===== src/rtl/multicycle_ctrl_if.sv =====
// multicycle_ctrl_if: shared-memory request/ready handshake between controller and memory
interface multicycle_ctrl_if;
  logic mem_read;
  logic mem_write;
  logic iord;
  logic mem_ready;
  modport master (output mem_read, mem_write, iord, input mem_ready);
  modport slave (input mem_read, mem_write, iord, output mem_ready);
endinterface


===== src/rtl/multicycle_ctrl.sv =====
// multicycle_ctrl: RV32I multi-cycle sequencer with memory handshake, traps and retire counter
module multicycle_ctrl #(
  parameter int MEM_TIMEOUT = 15,
  parameter int CNT_W = 32
) (
  input  logic                 clk,
  input  logic                 reset,
  input  logic [6:0]           opcode,
  input  logic                 zero,
  multicycle_ctrl_if.master    bus,
  output logic                 pc_write,
  output logic                 ir_write,
  output logic                 reg_write,
  output logic                 mem_to_reg,
  output logic                 alu_src_a,
  output logic [1:0]           alu_src_b,
  output logic [1:0]           alu_op,
  output logic                 pc_src,
  output logic                 trap,
  output logic [1:0]           trap_cause,
  output logic [3:0]           state,
  output logic [CNT_W-1:0]     instret
);
  typedef enum logic [3:0] {
    S_FETCH = 4'd0, S_DECODE = 4'd1, S_MEM_ADDR = 4'd2, S_MEM_RD = 4'd3, S_MEM_WB = 4'd4,
    S_MEM_WR = 4'd5, S_EXEC_R = 4'd6, S_R_WB = 4'd7, S_BRANCH = 4'd8, S_TRAP = 4'd9
  } state_t;
  localparam logic [6:0] OP_R = 7'b0110011, OP_LD = 7'b0000011, OP_ST = 7'b0100011, OP_BR = 7'b1100011;
  localparam logic [7:0] WAIT_LAST = 8'(MEM_TIMEOUT - 1);
  state_t state_q, state_d;
  logic [7:0] wait_q, wait_d;
  logic [6:0] op_q, op_d;
  logic [1:0] cause_q, cause_d;
  logic [CNT_W-1:0] instret_q, instret_d;
  logic in_wait, tmo, retire;
  always_ff @(posedge clk) begin
    if (reset) begin
      state_q   <= S_FETCH;
      wait_q    <= '0;
      op_q      <= '0;
      cause_q   <= '0;
      instret_q <= '0;
    end else begin
      state_q   <= state_d;
      wait_q    <= wait_d;
      op_q      <= op_d;
      cause_q   <= cause_d;
      instret_q <= instret_d;
    end
  end
  // Completion (mem_ready) wins over timeout in the same cycle.
  always_comb begin
    in_wait = state_q == S_FETCH || state_q == S_MEM_RD || state_q == S_MEM_WR;
    tmo = in_wait && !bus.mem_ready && wait_q == WAIT_LAST;
    state_d = state_q;
    op_d = op_q;
    case (state_q)
      S_FETCH:    state_d = bus.mem_ready ? S_DECODE : tmo ? S_TRAP : S_FETCH;
      S_DECODE: begin
        op_d = opcode;
        state_d = opcode == OP_R ? S_EXEC_R :
                  (opcode == OP_LD || opcode == OP_ST) ? S_MEM_ADDR :
                  opcode == OP_BR ? S_BRANCH : S_TRAP;
      end
      S_MEM_ADDR: state_d = op_q == OP_LD ? S_MEM_RD : S_MEM_WR;
      S_MEM_RD:   state_d = bus.mem_ready ? S_MEM_WB : tmo ? S_TRAP : S_MEM_RD;
      S_MEM_WB:   state_d = S_FETCH;
      S_MEM_WR:   state_d = bus.mem_ready ? S_FETCH : tmo ? S_TRAP : S_MEM_WR;
      S_EXEC_R:   state_d = S_R_WB;
      S_R_WB:     state_d = S_FETCH;
      S_BRANCH:   state_d = S_FETCH;
      S_TRAP:     state_d = S_TRAP;
      default:    state_d = S_TRAP;
    endcase
    cause_d = (state_d == S_TRAP && state_q != S_TRAP) ? (tmo ? 2'b10 : 2'b01) : cause_q;
    wait_d = (in_wait && state_d == state_q) ? wait_q + 8'd1 : 8'd0;
    retire = state_d == S_FETCH && state_q != S_FETCH;
    instret_d = retire ? instret_q + 1'b1 : instret_q;
  end
  always_comb begin
    pc_write = 1'b0;
    ir_write = 1'b0;
    bus.iord = 1'b0;
    bus.mem_read = 1'b0;
    bus.mem_write = 1'b0;
    reg_write = 1'b0;
    mem_to_reg = 1'b0;
    alu_src_a = 1'b0;
    alu_src_b = 2'b00;
    alu_op = 2'b00;
    pc_src = 1'b0;
    case (state_q)
      S_FETCH: begin
        bus.mem_read = 1'b1;
        alu_src_b = 2'b01;
        ir_write = bus.mem_ready;
        pc_write = bus.mem_ready;
      end
      S_DECODE:   alu_src_b = 2'b10;
      S_EXEC_R: begin
        alu_src_a = 1'b1;
        alu_op = 2'b10;
      end
      S_R_WB:     reg_write = 1'b1;
      S_MEM_ADDR: begin
        alu_src_a = 1'b1;
        alu_src_b = 2'b10;
      end
      S_MEM_RD: begin
        bus.mem_read = 1'b1;
        bus.iord = 1'b1;
      end
      S_MEM_WB: begin
        reg_write = 1'b1;
        mem_to_reg = 1'b1;
      end
      S_MEM_WR: begin
        bus.mem_write = 1'b1;
        bus.iord = 1'b1;
      end
      S_BRANCH: begin
        alu_src_a = 1'b1;
        alu_op = 2'b01;
        pc_src = 1'b1;
        pc_write = zero;
      end
      default: ;
    endcase
  end
  assign trap = state_q == S_TRAP;
  assign trap_cause = cause_q;
  assign state = state_q;
  assign instret = instret_q;
endmodule


===== src/flat_wrapper.sv =====
// flat-port wrapper written by rule: the top's interface ports become plain ports
module multicycle_ctrl_flat 
#(
  parameter int MEM_TIMEOUT = 15,
  parameter int CNT_W = 32
)
  (clk, reset, opcode, zero, pc_write, ir_write, reg_write, mem_to_reg, alu_src_a, alu_src_b, alu_op, pc_src, trap, trap_cause, state, instret, bus_mem_read, bus_mem_write, bus_iord, bus_mem_ready);
  multicycle_ctrl_if bus_i ();
  input  logic clk;
  input  logic reset;
  input  logic [6:0] opcode;
  input  logic zero;
  output logic pc_write;
  output logic ir_write;
  output logic reg_write;
  output logic mem_to_reg;
  output logic alu_src_a;
  output logic [1:0] alu_src_b;
  output logic [1:0] alu_op;
  output logic pc_src;
  output logic trap;
  output logic [1:0] trap_cause;
  output logic [3:0] state;
  output logic [CNT_W-1:0] instret;
  output wire logic [$bits(bus_i.mem_read)-1:0] bus_mem_read;
  output wire logic [$bits(bus_i.mem_write)-1:0] bus_mem_write;
  output wire logic [$bits(bus_i.iord)-1:0] bus_iord;
  input wire logic [$bits(bus_i.mem_ready)-1:0] bus_mem_ready;
  assign bus_mem_read = bus_i.mem_read;
  assign bus_mem_write = bus_i.mem_write;
  assign bus_iord = bus_i.iord;
  assign bus_i.mem_ready = bus_mem_ready;
  multicycle_ctrl #(.MEM_TIMEOUT(MEM_TIMEOUT), .CNT_W(CNT_W)) u_core (.clk(clk), .reset(reset), .opcode(opcode), .zero(zero), .bus(bus_i), .pc_write(pc_write), .ir_write(ir_write), .reg_write(reg_write), .mem_to_reg(mem_to_reg), .alu_src_a(alu_src_a), .alu_src_b(alu_src_b), .alu_op(alu_op), .pc_src(pc_src), .trap(trap), .trap_cause(trap_cause), .state(state), .instret(instret));
endmodule

===== config.mk =====
export PLATFORM = ihp-sg13g2
export DESIGN_NAME = multicycle_ctrl_flat
export DESIGN_NICKNAME = d
export VERILOG_FILES = /design/src/rtl/multicycle_ctrl_if.sv /design/src/rtl/multicycle_ctrl.sv /design/src/flat_wrapper.sv
export SDC_FILE = /design/constraint.sdc
export NUM_CORES = 1
export LEC_CHECK = 0
export BUFFER_PORTS_ARGS = -buffer_cell sg13g2_buf_1
export CAP_MARGIN = 30
export CORE_AREA = 30 30 105 181
export CTS_BUF_LIST = sg13g2_buf_4
export DETAILED_ROUTE_END_ITERATION = 16
export DIE_AREA = 0 0 135 211
export PLACE_DENSITY = 0.87
export SYNTH_ARGS = -nofsm -noshare
export SYNTH_HDL_FRONTEND = slang
export SYNTH_SLANG_ARGS = --single-unit

===== constraint.sdc =====
create_clock -name clk -period 1.62 [get_ports clk]
set_clock_uncertainty 0.05 [all_clocks]
set_input_delay 0.243 -clock clk [delete_from_list [all_inputs] [get_ports clk]]
set_output_delay 0.243 -clock clk [all_outputs]
set_load 0.005 [all_outputs]

===== ihp-sg13g2_excerpts/config.mk =====
# Some lines of ihp-sg13g2/config.mk
# A value set with ?= is a default, which the design's own settings replace.
export DONT_USE_CELLS += \
sg13g2_lgcp_1 \
sg13g2_sighold \
sg13g2_slgcp_1 \
sg13g2_dfrbp_2
export MIN_ROUTING_LAYER    ?= Metal2
export MAX_ROUTING_LAYER    ?= Metal5

===== ihp-sg13g2_excerpts/tech.lef =====
# Some lines of ihp-sg13g2/lef/sg13g2_tech.lef
LAYER Metal2
  TYPE ROUTING ;
  DIRECTION VERTICAL ;
  PITCH 0.48 ;
  WIDTH 0.20 ;
END Metal2
LAYER Metal3
  TYPE ROUTING ;
  DIRECTION HORIZONTAL ;
  PITCH 0.42 ;
  WIDTH 0.20 ;
END Metal3
LAYER Metal4
  TYPE ROUTING ;
  DIRECTION VERTICAL ;
  PITCH 0.48 ;
  WIDTH 0.20 ;
END Metal4
LAYER Metal5
  TYPE ROUTING ;
  DIRECTION HORIZONTAL ;
  PITCH 0.42 ;
  WIDTH 0.20 ;
END Metal5
# Some lines of ihp-sg13g2/lef/sg13g2_stdcell.lef
SITE CoreSite
  CLASS CORE ;
  SIZE 0.48 BY 3.78 ;
END CoreSite

===== ihp-sg13g2_excerpts/setRC.tcl =====
# Some lines of ihp-sg13g2/setRC.tcl
# kohm/um and pF/um, for estimates until the routed wires are extracted.
set_layer_rc -layer Metal2 -resistance 2.53519E-03 -capacitance 1.69121E-04
set_layer_rc -layer Metal3 -resistance 1.54329E-03 -capacitance 1.82832E-04
set_layer_rc -layer Metal4 -resistance 6.31424E-04 -capacitance 1.66454E-04
set_layer_rc -layer Metal5 -resistance 6.84051E-04 -capacitance 8.57431E-05
set_wire_rc -signal -resistance 2.07259E-03 -capacitance 1.73072E-04
set_wire_rc -clock -resistance 2.48603E-03 -capacitance 1.44812E-04

===== ihp-sg13g2_excerpts/cells.lib =====
/* Parts of the Liberty data used for synthesis and timing (excerpt, values as in the source). It
   holds, for a selection of cell families, the type with the most instances after synthesis of the
   first run. Some cells of the worst setup path after layout of the first run are included. Some of
   that path's arcs have their delay table, in full. Other cells, attributes and tables are omitted.
   */
/* ihp-sg13g2/lib/sg13g2_stdcell_typ_1p20V_25C.lib */
library (sg13g2_stdcell_typ_1p20V_25C) {
  delay_model : table_lookup;
  capacitive_load_unit (1,pf);
  leakage_power_unit : "1pW";
  time_unit : "1ns";
  voltage_unit : "1V";
  nom_temperature : 25;
  nom_voltage : 1.2;
  operating_conditions (sg13g2_stdcell_typ_1p20V_25C) {
    process : 1;
    temperature : 25;
    voltage : 1.2;
  }
  lu_table_template (TIMING_DELAY_7x7ds1) {
    variable_1 : input_net_transition;
    variable_2 : total_output_net_capacitance;
  }
  cell (sg13g2_a21oi_1) {
    area : 9.072;
    cell_leakage_power : 114.477;
    pin (Y) {
      direction : "output";
      function : "!((A1*A2)+B1)";
    }
    pin (A1) {
      direction : "input";
      capacitance : 0.00301392;
      rise_capacitance : 0.00298592;
      fall_capacitance : 0.00304192;
    }
    pin (A2) {
      direction : "input";
      capacitance : 0.00304949;
      rise_capacitance : 0.00309582;
      fall_capacitance : 0.00300316;
    }
    pin (B1) {
      direction : "input";
      capacitance : 0.00287829;
      rise_capacitance : 0.0029488;
      fall_capacitance : 0.00280779;
    }
  }
  cell (sg13g2_a21oi_2) {
    area : 14.5152;
    pin (Y) {
      direction : "output";
      function : "!((A1*A2)+B1)";
      timing () {
        related_pin : "A2";
        timing_sense : negative_unate;
        timing_type : combinational;
        cell_rise (TIMING_DELAY_7x7ds1) {
          index_1 ("0.0186, 0.0966, 0.174, 0.3294, 0.6408, 1.263, 2.5074");
          index_2 ("0.001, 0.0468, 0.078, 0.1296, 0.216, 0.36, 0.6");
          values ( \
            "0.0509954, 0.185723, 0.276053, 0.425305, 0.674506, 1.09062, 1.78287", \
            "0.0785486, 0.218856, 0.309313, 0.458601, 0.708429, 1.12431, 1.81796", \
            "0.0945351, 0.246691, 0.338073, 0.487466, 0.737381, 1.15398, 1.84574", \
            "0.115043, 0.29586, 0.39299, 0.545452, 0.796008, 1.21197, 1.90491", \
            "0.139365, 0.374467, 0.487033, 0.653668, 0.913164, 1.33236, 2.02566", \
            "0.166534, 0.485578, 0.62723, 0.82579, 1.11708, 1.55978, 2.26214", \
            "0.203125, 0.633946, 0.824522, 1.08217, 1.43557, 1.9471, 2.70491" \
          );
        }
      }
    }
    pin (A1) {
      direction : "input";
      capacitance : 0.00581304;
      rise_capacitance : 0.00575811;
      fall_capacitance : 0.00586796;
    }
    pin (A2) {
      direction : "input";
      capacitance : 0.00608028;
      rise_capacitance : 0.00617136;
      fall_capacitance : 0.0059892;
    }
    pin (B1) {
      direction : "input";
      capacitance : 0.00564011;
      rise_capacitance : 0.00578165;
      fall_capacitance : 0.00549856;
    }
  }
  cell (sg13g2_buf_2) {
    area : 9.072;
    pin (X) {
      direction : "output";
      function : "A";
      timing () {
        related_pin : "A";
        timing_sense : positive_unate;
        timing_type : combinational;
        cell_fall (TIMING_DELAY_7x7ds1) {
          index_1 ("0.0186, 0.0966, 0.174, 0.3294, 0.6408, 1.263, 2.5074");
          index_2 ("0.001, 0.0468, 0.078, 0.1296, 0.216, 0.36, 0.6");
          values ( \
            "0.0610477, 0.122568, 0.157706, 0.215185, 0.311077, 0.470558, 0.736255", \
            "0.0973287, 0.160149, 0.195372, 0.252816, 0.348678, 0.508213, 0.773823", \
            "0.121182, 0.185907, 0.221283, 0.278717, 0.374545, 0.533945, 0.799671", \
            "0.154834, 0.224317, 0.259635, 0.317004, 0.4127, 0.572011, 0.837483", \
            "0.200369, 0.278554, 0.314848, 0.371552, 0.466412, 0.625818, 0.890958", \
            "0.25536, 0.348347, 0.386094, 0.442896, 0.537948, 0.696205, 0.961124", \
            "0.323575, 0.436744, 0.478766, 0.539276, 0.635419, 0.794093, 1.05872" \
          );
        }
      }
    }
    pin (A) {
      direction : "input";
      capacitance : 0.00261926;
      rise_capacitance : 0.002663;
      fall_capacitance : 0.00257552;
    }
  }
  cell (sg13g2_dfrbpq_1) {
    area : 48.9888;
    cell_leakage_power : 510.516;
    pin (Q) {
      direction : "output";
      function : "IQ";
    }
    pin (CLK) {
      direction : "input";
      capacitance : 0.00276968;
      rise_capacitance : 0.00296935;
      fall_capacitance : 0.00253673;
    }
    pin (D) {
      direction : "input";
      capacitance : 0.00141962;
      rise_capacitance : 0.00140953;
      fall_capacitance : 0.00142972;
    }
    pin (RESET_B) {
      direction : "input";
      capacitance : 0.00508666;
      rise_capacitance : 0.00509659;
      fall_capacitance : 0.00507838;
    }
    ff (IQ,IQN) {
      clear : "RESET_B'";
      clocked_on : "CLK";
      next_state : "D";
    }
  }
  cell (sg13g2_nand2_1) {
    area : 7.2576;
    cell_leakage_power : 81.2456;
    pin (Y) {
      direction : "output";
      function : "!(A*B)";
    }
    pin (A) {
      direction : "input";
      capacitance : 0.00288593;
      rise_capacitance : 0.00292764;
      fall_capacitance : 0.00284422;
    }
    pin (B) {
      direction : "input";
      capacitance : 0.00297812;
      rise_capacitance : 0.00309603;
      fall_capacitance : 0.0028602;
    }
  }
}

# Cells and area after synthesis of the first run, for the excerpt's cell types

Instances and area:

| cell type                     | count | area of all instances (µm²) |
|---|---|---|
| dfrbpq_1                      | 53    | 2596.4 |
| a21oi_1                       | 39    | 353.8 |
| nand2_1                       | 38    | 275.8 |
| buf_2                         | 2     | 18.1 |
| types not in the excerpt (30) | 224   | 2338.6 |
| total                         | 356   | 5582.8 |

# Slew, load and delay along the final worst setup path of the first run

Loads are pin plus wire capacitance. Wire resistance can move a delay away from a plain table lookup.

Kind: register to register
Launch clock arrival: 0.2316 ns

Arc by arc:

| cell type | pins   | transitions | wire delay to the input (ns) | input slew (ns) | fanout | load capacitance (pF) | cell delay (ns) |
|---|---|---|---|---|---|---|---|
| dfrbpq_1  | CLK->Q | rise->fall  | 0.0000                       | 0.0504          | 2      | 0.0086                | 0.1882 |
| or4_1     | B->X   | fall->fall  | 0.0002                       | 0.0353          | 2      | 0.0074                | 0.2118 |
| or3_1     | C->X   | fall->fall  | 0.0001                       | 0.0541          | 1      | 0.0065                | 0.1440 |
| a221oi_1  | B1->Y  | fall->rise  | 0.0001                       | 0.0436          | 2      | 0.0087                | 0.1731 |
| nand4_1   | A->Y   | rise->fall  | 0.0002                       | 0.1717          | 1      | 0.0074                | 0.1585 |
| buf_4     | A->X   | fall->fall  | 0.0001                       | 0.1330          | 4      | 0.0162                | 0.1223 |
| or4_1     | D->X   | fall->fall  | 0.0001                       | 0.0310          | 5      | 0.0228                | 0.2292 |
| buf_2     | A->X   | fall->fall  | 0.0004                       | 0.1060          | 5      | 0.0230                | 0.1304 |
| or3_1     | B->X   | fall->fall  | 0.0001                       | 0.0487          | 1      | 0.0085                | 0.1640 |
| a21oi_2   | A2->Y  | fall->rise  | 0.0001                       | 0.0492          | 1      | 0.0043                | 0.0717 |

Arrival time: 1.8261 ns
Required time: 1.6777 ns
Path slack: -0.1483 ns

==> impl_results.md, run 1 <==
* Final hold vios at 0
* Antenna violations before repair at 0
* Clock root cell: buf_4
* Crit path launch type: flop
* Port bufs at 62
* GRT overflow at 0
* Max Cap Viol at 0
* Critical Path Start: u_core.op_q[3]$_SDFFE_PP0P_
* Worst-path clk slew at 0.06 ns
* Number of global-route vias before repair at 2842
* Fraction of layout cells with a size suffix above 1 at 8.47%
* Setup-failing EPs final at 32
* Worst Tran Pin Value at 0.245 ns
* Via count at 3144
* Maximum buffer depth of the clock tree at 2
* Placed cells at 531
* Final Max Tran Viols at 0
* Mean Syn Cell Area at 15.7 um2
* Detail Placement HPWL at 10100 um
* Tapcells at 0
* Mapped cell area at 0.00558 mm2
* FF+latch count, synth at 53
* Yosys top cell by area: dfrbpq_1
* Max stage delay cell, worst path: or4_1
* Num rows at 39
* Placed Instance Area at 0.00677 mm2
* Failing checks: setup timing
* Static leakage at 270 nW
* Chip height at 211 um
* Shortest period the worst path allows at 1.77 ns
* CP required at 1.68 ns
* RePlAce Congestion at 0.528
* H-tree levels at 3
* F_max at 566 MHz
* Fill count at 565
* Number of diodes at 0
* Mapped Cells at 356
* DP Worst Slack at -0.177 ns
* Top cell type's share of synthesized area at 46.5%
* Setup TNS at -3.06 ns
* First-pass GRT wire length at 19100 um
* Fin nets at 561
* Critical path class: reg2reg
* FF-to-FF Start: u_core.op_q[3]$_SDFFE_PP0P_
* Peak VDD IR at 2.68 mV
* Slowest Stage Delay on Critical Path at 0.23 ns
* Cts bufs inserted at 9
* Synth Warn # at 1
* Area Growth Syn to Fin at 28.3%
* Outcome: complete, but fails checks
* Drt wl/cell at 22.5 um
* Starting Density at 50.9%
* Worst setup EP type: flop
* Worst slew margin at 90.2%
* DIE WIDTH at 135 um
* Pin count of the biggest net entering global routing at 9
* Finished Cell Area at 0.00716 mm2
* RSZ-0062 raised after global routing: true
* Core area at 0.0110 mm2
* Worst Min Path Start: reset
* Synth cell types at 34
* Dominant cells by area after synthesis: dfrbpq_1 (47%), a21oi_1 (6.3%), o21ai_1 (5.2%)
* CP Cell Sequence: or4_1 -> or3_1 -> a221oi_1 -> nand4_1 -> buf_4 -> or4_1 -> buf_2 -> or3_1 -> a21oi_2
* DR iter-0 viols at 182
* Class of the worst hold path: in2reg
* GR Util All Layers at 6.02%
* Fin Hold WS at 0.198 ns
* DRC viols at 0
* Setup ws final at -0.148 ns
* Total chip power at 2.66 mW
* Final period util at 109%
* Antenna-violating nets left at 0
* Vias/cell at 5.66
* Drt pass-1 iters at 4
* Sequential area share after synthesis at 46.5%
* IO Count at 63
* Crit-path max FO at 5
* Final non-filler cell total at 555
* Clk Latency, worst-skew pair at 0.24 ns
* Die area at 0.0285 mm2
* Clock Sinks at 53
* Layout Utilization at 65.3%
* Final WL at 12500 um
* Arr. time, crit path at 1.83 ns
* Max-fanout violation count at 0
* CTS tree: done
* Power density over the cells at 371 mW/mm2
* Hold_buf cts at 0
==> area by class of cell <==
| type | instances | area, um2 | area share, % |
|---|---|---|---|
| clock buffers | 9 | 131 | 1.82 |
| clock inverters | 7 | 38.1 | 0.532 |
| inverters | 17 | 92.5 | 1.29 |
| multi-input cells | 265 | 2680 | 37.5 |
| flip-flops and latches | 53 | 2600 | 36.3 |
| tie cells | 53 | 385 | 5.37 |
| repair buffers | 151 | 1230 | 17.2 |
==> sequential cells by signal (all words and copies together) (netlist names) <==
register,flops
u_core.instret,32
u_core.wait_q,8
u_core.op_q,7
u_core.trap_cause,2
u_core.state,4
==> routing by layer <==
metal / vias to the layer above / wire length, um / track usage, %
Metal4: 2 / 664 / 0.285
Metal5: - / 11 / 0
Metal1: 1611 / - / -
Metal2: 1413 / 7510 / 17.7
Metal3: 118 / 4300 / 7.16
==> cells in the final DEF, fill, tap and decap left out, types with 11 or more instances in the layout <==
cell,synthesis,final
a21oi_1,39,34
buf_1,7,136
buf_4,4,13
dfrbpq_1,53,51
inv_1,17,24
nand2_1,38,36
nand3_1,11,11
nor2_1,32,31
o21ai_1,32,32
or3_1,18,18
tiehi,1,53
==> critical path: cells and delay by family (launching register included) <==
family | cells | cell delay, ns
and+or+nand+nor | 5 | 0.90
DFF | 1 | 0.19
AOI/OAI and AO/OA | 2 | 0.24
buffers and inverters | 2 | 0.25
==> cell families after synthesis <==
group                     share of synthesized area, %
muxes                                             1.62
and+or+nand+nor                                   29.4
AOI/OAI and AO/OA                                 12.6
other                                            0.130
DFF                                               46.5
xor gates and xnor gates                          2.86
buffers and inverters                             6.89
==> repair_timing <==
item	4_1_cts	5_1_grt
gates resized for setup	14	7
setup buffers	8	1
setup endpoints to repair	32	42
gates cloned	0	0
pin swaps	28	6
endpoints found under the hold margin	0	0
==> power breakdown <==
part	switching [mW]	internal, mW
registers	0.0110	1.80
logic	0.177	0.148
clock network	0.299	0.219
total	0.488	2.17
==> final timing paths <==
kind              slack [ns]  cells past startpoint                              end
hold reg to reg         0.26                      2      u_core.op_q[0]$_SDFFE_PP0P_
setup reg to reg       -0.15                      9  u_core.instret[24]$_SDFFE_PP0P_
setup / recovery       -0.15                      9  u_core.instret[24]$_SDFFE_PP0P_
hold / removal          0.20                      2   u_core.instret[8]$_SDFFE_PP0P_
==> Yosys cell counts (all sizes together) <==
library cell / instances
nand3: 11
tiehi: 1
a21o: 1
or2: 5
a221oi: 1
buf: 20
dfrbpq: 53
a22oi: 3
and2: 5
nor3: 11
nand4: 8
inv: 17
mux2: 5
and4: 4
nor4: 5
xor2: 5
nor2b: 9
nand2: 38
o21ai: 32
or4: 4
xnor2: 6
nand3b: 7
and3: 4
nor2: 32
a21oi: 39
nand2b: 10
or3: 20
Note: power is estimated with default switching activity, not from simulation.
==> inputs of run 2 (changes only) <==
- ABC_AREA: unset -> 1
- CORE_AREA: 30 30 105 181 -> 30 30 121 214
- DIE_AREA: 0 0 135 211 -> 0 0 151 244
- PLACE_DENSITY: 0.87 -> 0.63
==> impl_results.md, run 2 <==
* Most frequent cells in the layout: buf_1 (127), inv_1 (58), nand2_1 (55), tiehi (53), dfrbpq_1 (50)
* Post-synth top cells: nand2_1 (61), inv_1 (57), dfrbpq_1 (53), nor2_1 (49), a21oi_1 (39)
* Top cell type's share of synthesized area at 48.7%
* Critical path class: reg2reg
* Clock root cell: buf_4
* Max stage delay cell, worst path: dfrbpq_2
* CP Cell Sequence: nor2_2 -> inv_1 -> o21ai_1 -> nand2_1 -> nor2_2 -> nand2_2 -> nor2_2 -> nand2_2 -> nor2_2 -> buf_2 -> inv_4 -> nor2_2 -> nand3_1 -> a21oi_1
* Final hold vios at 0
* Cells on worst reg2reg path at 14
* Most Frequent Cell on Critical Path: nor2_2
* RSZ-0062 raised after global routing: true
* WL Metal4 at 110 um
* Cts bufs inserted at 9
* Num rows at 48
* Sequential area share after synthesis at 48.7%
* Worst-path clk slew at 0.05 ns
* H-tree levels at 3
* Via count at 2834
* Clock Sinks at 53
* DRC viols at 0
* Cells on Worst Hold Path at 3
* Worst slew margin at 89.9%
* Synth cell types at 28
* Maximum buffer depth of the clock tree at 2
* Max Cap Viol at 0
* Synth Warn # at 1
* Dominant cells by area after synthesis: dfrbpq_1 (49%), nand2_1 (8.3%), nor2_1 (6.7%)
* Mapped Cells at 388
* Ys flop type: dfrbpq_1
* Count leader, synth: nand2_1
* F_max at 625 MHz
* First-pass GRT wire length at 17000 um
* RePlAce Congestion at 0.540
* Commonest non-fill, non-tap cell in the layout: buf_1
* Final period util at 98.8%
* Tapcells at 0
* DR iter-0 viols at 85
* Drt pass-1 iters at 4
* Number of global-route vias before repair at 2913
* GR Util All Layers at 4.17%
* Core area at 0.0165 mm2
* Fraction of layout cells with a size suffix above 1 at 10.2%
* Setup ws final at 0.0194 ns
* Total chip power at 2.62 mW
* Yosys top cell by area: dfrbpq_1
* Final WL at 11300 um
* Crit path launch type: flop
* Pin count of the biggest net entering global routing at 9
* Number of diodes at 0
* Arr. time, crit path at 1.65 ns
* Placed cells at 538
* Antenna violations before repair at 0
* Setup-failing EPs final at 0
* Peak VDD IR at 3.17 mV
* Worst setup EP type: flop
* Class of the worst hold path: in2reg
* Drt wl/cell at 19.6 um
* CP required at 1.67 ns
* Final non-filler cell total at 578
* Crit-path max FO at 7
* Worst Tran Pin Value at 0.254 ns
* Clk Latency, worst-skew pair at 0.23 ns
* GRT overflow at 0
* DR top layer: Metal4
* Worst Path Buf+Inv at 3
* IO Count at 63
* Final Max Tran Viols at 0
* Mapped cell area at 0.00533 mm2
* CP top delay family: simple AND/OR/NAND/NOR gates
* DIE WIDTH at 151 um
* Vias/cell at 4.90
* Layout Utilization at 42.0%
* Slowest Stage Delay on Critical Path at 0.22 ns
* Outcome: finished clean
* Setup TNS at 0 ns
* Crit path depth at 14
* Routed Metal2 length at 5170 um
* Mean Syn Cell Area at 13.7 um2
* Shortest period the worst path allows at 1.60 ns
* CTS tree: done
* Port bufs at 62
* Static leakage at 609 nW
* FF+latch count, synth at 53
* Starting Density at 32.4%
* Antenna-violating nets left at 0
* Area Growth Syn to Fin at 29.5%
* DP Worst Slack at -0.0288 ns
* Max FFs per register at 32
* Metal3 routed WL at 6030 um
* Chip height at 244 um
* Max-fanout violation count at 0
* Power density over the cells at 380 mW/mm2
* Die area at 0.0368 mm2
* Detail Placement HPWL at 9230 um
* Fin nets at 588
run 2: cell count changes after synthesis, sizes merged, moves of 5 or more:
cell / previous run / this run
inv: 17 / 59
nand2: 38 / 65
nor2: 32 / 55
or3: 20 / 0
o21ai: 32 / 18
nand3: 11 / 22
buf: 20 / 10
nor3: 11 / 20
nor2b: 9 / 16
mux2: 5 / 0
nand3b: 7 / 2
xor2: 5 / 0
run 2: report_power, final:
part           switching (mW)  total (mW)  internal, mW
Clock                   0.276       0.487         0.211
Sequential             0.0158        1.83          1.82
Combinational           0.177       0.304         0.127
run 2: what timing repair did:
action / 4_1_cts / 5_1_grt
pin swaps: 1 / 21
setup endpoints to repair: 5 / 35
setup buffers: 1 / 28
hold buffers: 0 / 0
hold endpoints to repair: 0 / 0
resized for setup: 2 / 30
run 2: path summary, 6_finish.rpt:
path,startpoint,endpoint,slack [ns]
worst max-delay path,u_core.state[1]$_SDFF_PP0_,u_core.instret[22]$_SDFFE_PP0P_,0.02
worst min-delay path,opcode[6],u_core.op_q[6]$_SDFFE_PP0P_,0.20
worst max register to register,u_core.state[1]$_SDFF_PP0_,u_core.instret[22]$_SDFFE_PP0P_,0.02
worst min register to register,u_core.wait_q[0]$_SDFF_PP0_,u_core.wait_q[0]$_SDFF_PP0_,0.24
run 2: cell families after synthesis:
logic type                after synthesis  synth area share (%)
other                                   1                 0.136
AOI/OAI and AO/OA                      58                  9.94
DFF                                    53                  48.7
buffers and inverters                  69                  7.86
xor gates and xnor gates                5                  1.36
and+or+nand+nor                       202                  32.0
run 2: per-layer routing:
| layer | vias up | global-route usage, % |
|---|---|---|
| Metal5 | - | 0 |
| Metal3 | 18 | 8.19 |
| Metal4 | 0 | 0 |
| Metal2 | 1211 | 8.45 |
| Metal1 | 1605 | - |
run 2: final cells by class:
class | count | area (um2)
Clock buffer | 9 | 131
Fill cell | 1084 | 9550
Multi-Input combinational cell | 265 | 2390
Tie cell | 53 | 385
Inverter | 59 | 332
Sequential cell | 53 | 2600
Timing Repair Buffer | 136 | 1050
Clock inverter | 3 | 16.3
run 2: worst register-to-register path, delay by kind of cell, from the launching register on:
| family | cells | stage delay [ns] |
|---|---|---|
| buffers and inverters | 3 | 0.21 |
| flip-flops | 1 | 0.22 |
| AO/OA/AOI/OAI | 2 | 0.23 |
| AND/OR/NAND/NOR | 9 | 0.78 |
run 2: per-stage QoR:
| stage | hold WS, ns | instance area, um2 |
|---|---|---|
| finish | 0.202 | 6910 |
| floorplan | 0.210 | 5710 |
| CTS | 0.187 | 6570 |
| global placement | 0.230 | 6410 |
| detailed placement | 0.235 | 6410 |
| global route | 0.187 | 6910 |
==> inputs of run 3 (changes only) <==
- CORE_AREA: 30 30 121 214 -> 20 20 98 178
- DIE_AREA: 0 0 151 244 -> 0 0 118 198
- PLACE_DENSITY: 0.63 -> 0.79
- SLEW_MARGIN: unset -> 20
==> impl_results.md, run 3 (synthesis gave the netlist of run 2 again) <==
* Outcome: complete, but fails checks
* Failing checks: setup timing
* H-tree levels at 3
* Final WL at 11500 um
* First-pass GRT wire length at 17000 um
* Via count at 2996
* Fraction of layout cells with a size suffix above 1 at 11.7%
* GRT overflow at 0
* Power density over the cells at 377 mW/mm2
* Commonest non-fill, non-tap cell in the layout: buf_1
* Pin count of the biggest net entering global routing at 9
* Setup-failing EPs final at 4
* F_max at 611 MHz
* Sw Share at 18.2%
* Die area at 0.0234 mm2
* Shortest period the worst path allows at 1.64 ns
* Num rows at 41
* Final period util at 101%
* FF/Latch Area at 0.00261 mm2
* Detail Placement HPWL at 8910 um
* FF-to-FF Start: u_core.state[3]$_SDFF_PP0_
* Clk Latency, worst-skew pair at 0.24 ns
* Worst Path Buf+Inv at 2
* Critical path class: reg2reg
* Drt pass-1 iters at 4
* Core area at 0.0121 mm2
* Final Max Tran Viols at 0
* Slowest Stage Delay on Critical Path at 0.23 ns
* Class of the worst hold path: in2reg
* Maximum buffer depth of the clock tree at 2
* Most Frequent Cell on Critical Path: nand2_2
* Logic pwr share at 11.1%
* Vias/cell at 5.17
* Worst setup EP type: flop
* Setup ws final at -0.0155 ns
* DR iter-0 viols at 198
* Drt wl/cell at 19.9 um
* Antenna-violating nets left at 0
* Critical Path Start: u_core.state[3]$_SDFF_PP0_
* Worst Min Path Start: reset
* CP top delay family: simple AND/OR/NAND/NOR gates
* RePlAce Congestion at 0.521
* Number of diodes at 0
* Routed Metal2 length at 6950 um
* Metal3 routed WL at 4070 um
* CP required at 1.70 ns
* Clock root cell: buf_4
* RSZ-0062 raised after global routing: true
* Clk network pwr share at 18.9%
* Max Cap Viol at 0
* R2R setup slack at -0.02 ns
* Static leakage at 335 nW
* CP Cell Sequence: nor2_2 -> nand2_2 -> nand3_1 -> nand2_2 -> nand2_1 -> nor2_1 -> nor2b_2 -> nand2_2 -> buf_2 -> nor3_2 -> buf_1 -> nand4_1 -> nand2_1 -> nor2b_1
* DIE WIDTH at 118 um
* Worst slew margin at 89.8%
* P_sw at 476 uW
* Fin nets at 590
* Layout Utilization at 57.7%
* Crit-path max FO at 6
* Max-fanout violation count at 0
* Cts bufs inserted at 9
* Internal power at 2.14 mW
* Crit path launch type: flop
* Final hold vios at 0
* DRC viols at 0
* Port bufs at 62
* Worst-path clk slew at 0.05 ns
* Arr. time, crit path at 1.72 ns
* Antenna violations before repair at 0
* Area of the multi-input gates at 0.00242 mm2
* Total chip power at 2.62 mW
* CTS tree: done
* Sequential share of power at 70.1%
* IO Count at 63
* Number of global-route vias before repair at 2755
* Chip height at 198 um
* Area Growth Syn to Fin at 30.4%
* GR Util All Layers at 6.63%
* Max FFs per register at 32
* Fill count at 725
* Max stage delay cell, worst path: dfrbpq_2
* Peak VDD IR at 3.15 mV
* Most frequent cells in the layout: buf_1 (131), inv_1 (57), nand2_1 (53), tiehi (53), dfrbpq_1 (47)
* WL Metal4 at 516 um
* Starting Density at 44.2%
* Tapcells at 0
* Clock Sinks at 53
* Worst Tran Pin Value at 0.255 ns
-- run 3: cell types whose count changed in the layout (fill, tap and decap cells not counted), sizes merged --
cell,previous run,this run
buf,145,147
-- run 3: layout make-up --
| class | count | area share [%] |
|---|---|---|
| clock inverters | 3 | 0.235 |
| tie cells | 53 | 5.53 |
| multi-input cells | 265 | 34.9 |
| flip-flops and latches | 53 | 37.5 |
| clock buffers | 9 | 1.88 |
| inverters | 59 | 4.80 |
| repair buffers | 138 | 15.2 |
-- run 3: worst paths after layout --
| kind | to | cells past startpoint |
|---|---|---|
| max | u_core.instret[31]$_SDFFE_PP0P_ | 14 |
| max reg2reg | u_core.instret[31]$_SDFFE_PP0P_ | 14 |
| min | u_core.instret[18]$_SDFFE_PP0P_ | 2 |
| min reg2reg | u_core.wait_q[0]$_SDFF_PP0_ | 1 |
-- run 3: repair_timing --
| item | in CTS | in global routing |
|---|---|---|
| pin swaps | 3 | 27 |
| gates resized for setup | 6 | 36 |
| setup buffers | 2 | 25 |
| gates cloned | 0 | 0 |
| setup endpoints to repair | 20 | 41 |
| hold buffers | 0 | 0 |
-- run 3: routing by layer --
| layer | vias up | share of wire, % | GRT usage, % |
|---|---|---|---|
| Metal3 | 86 | 35 | 8.26 |
| Metal4 | 0 | 4.5 | 0 |
| Metal2 | 1302 | 60 | 19.8 |
| Metal1 | 1608 | - | - |
| Metal5 | - | 0 | 0 |
-- run 3: worst reg2reg max path: cells and delay by family, from the launching register on --
family,cells,stage delay [ns]
and+or+nand+nor,12,1.05
DFF,1,0.23
buffers and inverters,2,0.20
-- run 3: power by group through the flow --
stage / Sequential, mW / Clock, mW / Combinational, mW
after floorplan: 1.85 / 0 / 0.159
after global placement: 1.85 / 0 / 0.240
after detailed placement: 1.86 / 0 / 0.244
after CTS: 1.83 / 0.518 / 0.256
after global routing: 1.83 / 0.564 / 0.320
final: 1.83 / 0.494 / 0.290
-- run 3: stage by stage --
step | std cells | hold WS (ns) | setup TNS [ns] | cell area [um2] | setup slack [ns]
after floorplan | 440 | 0.210 | 0 | 5710 | 0.125
after global routing | 580 | 0.102 | -2.31 | 6950 | -0.156
after CTS | 555 | 0.112 | 0 | 6620 | 0.00520
after detailed placement | 541 | 0.230 | -0.222 | 6430 | -0.0361
after global placement | 541 | 0.226 | 0 | 6430 | 0.0138
final | 580 | 0.127 | -0.0471 | 6950 | -0.0155
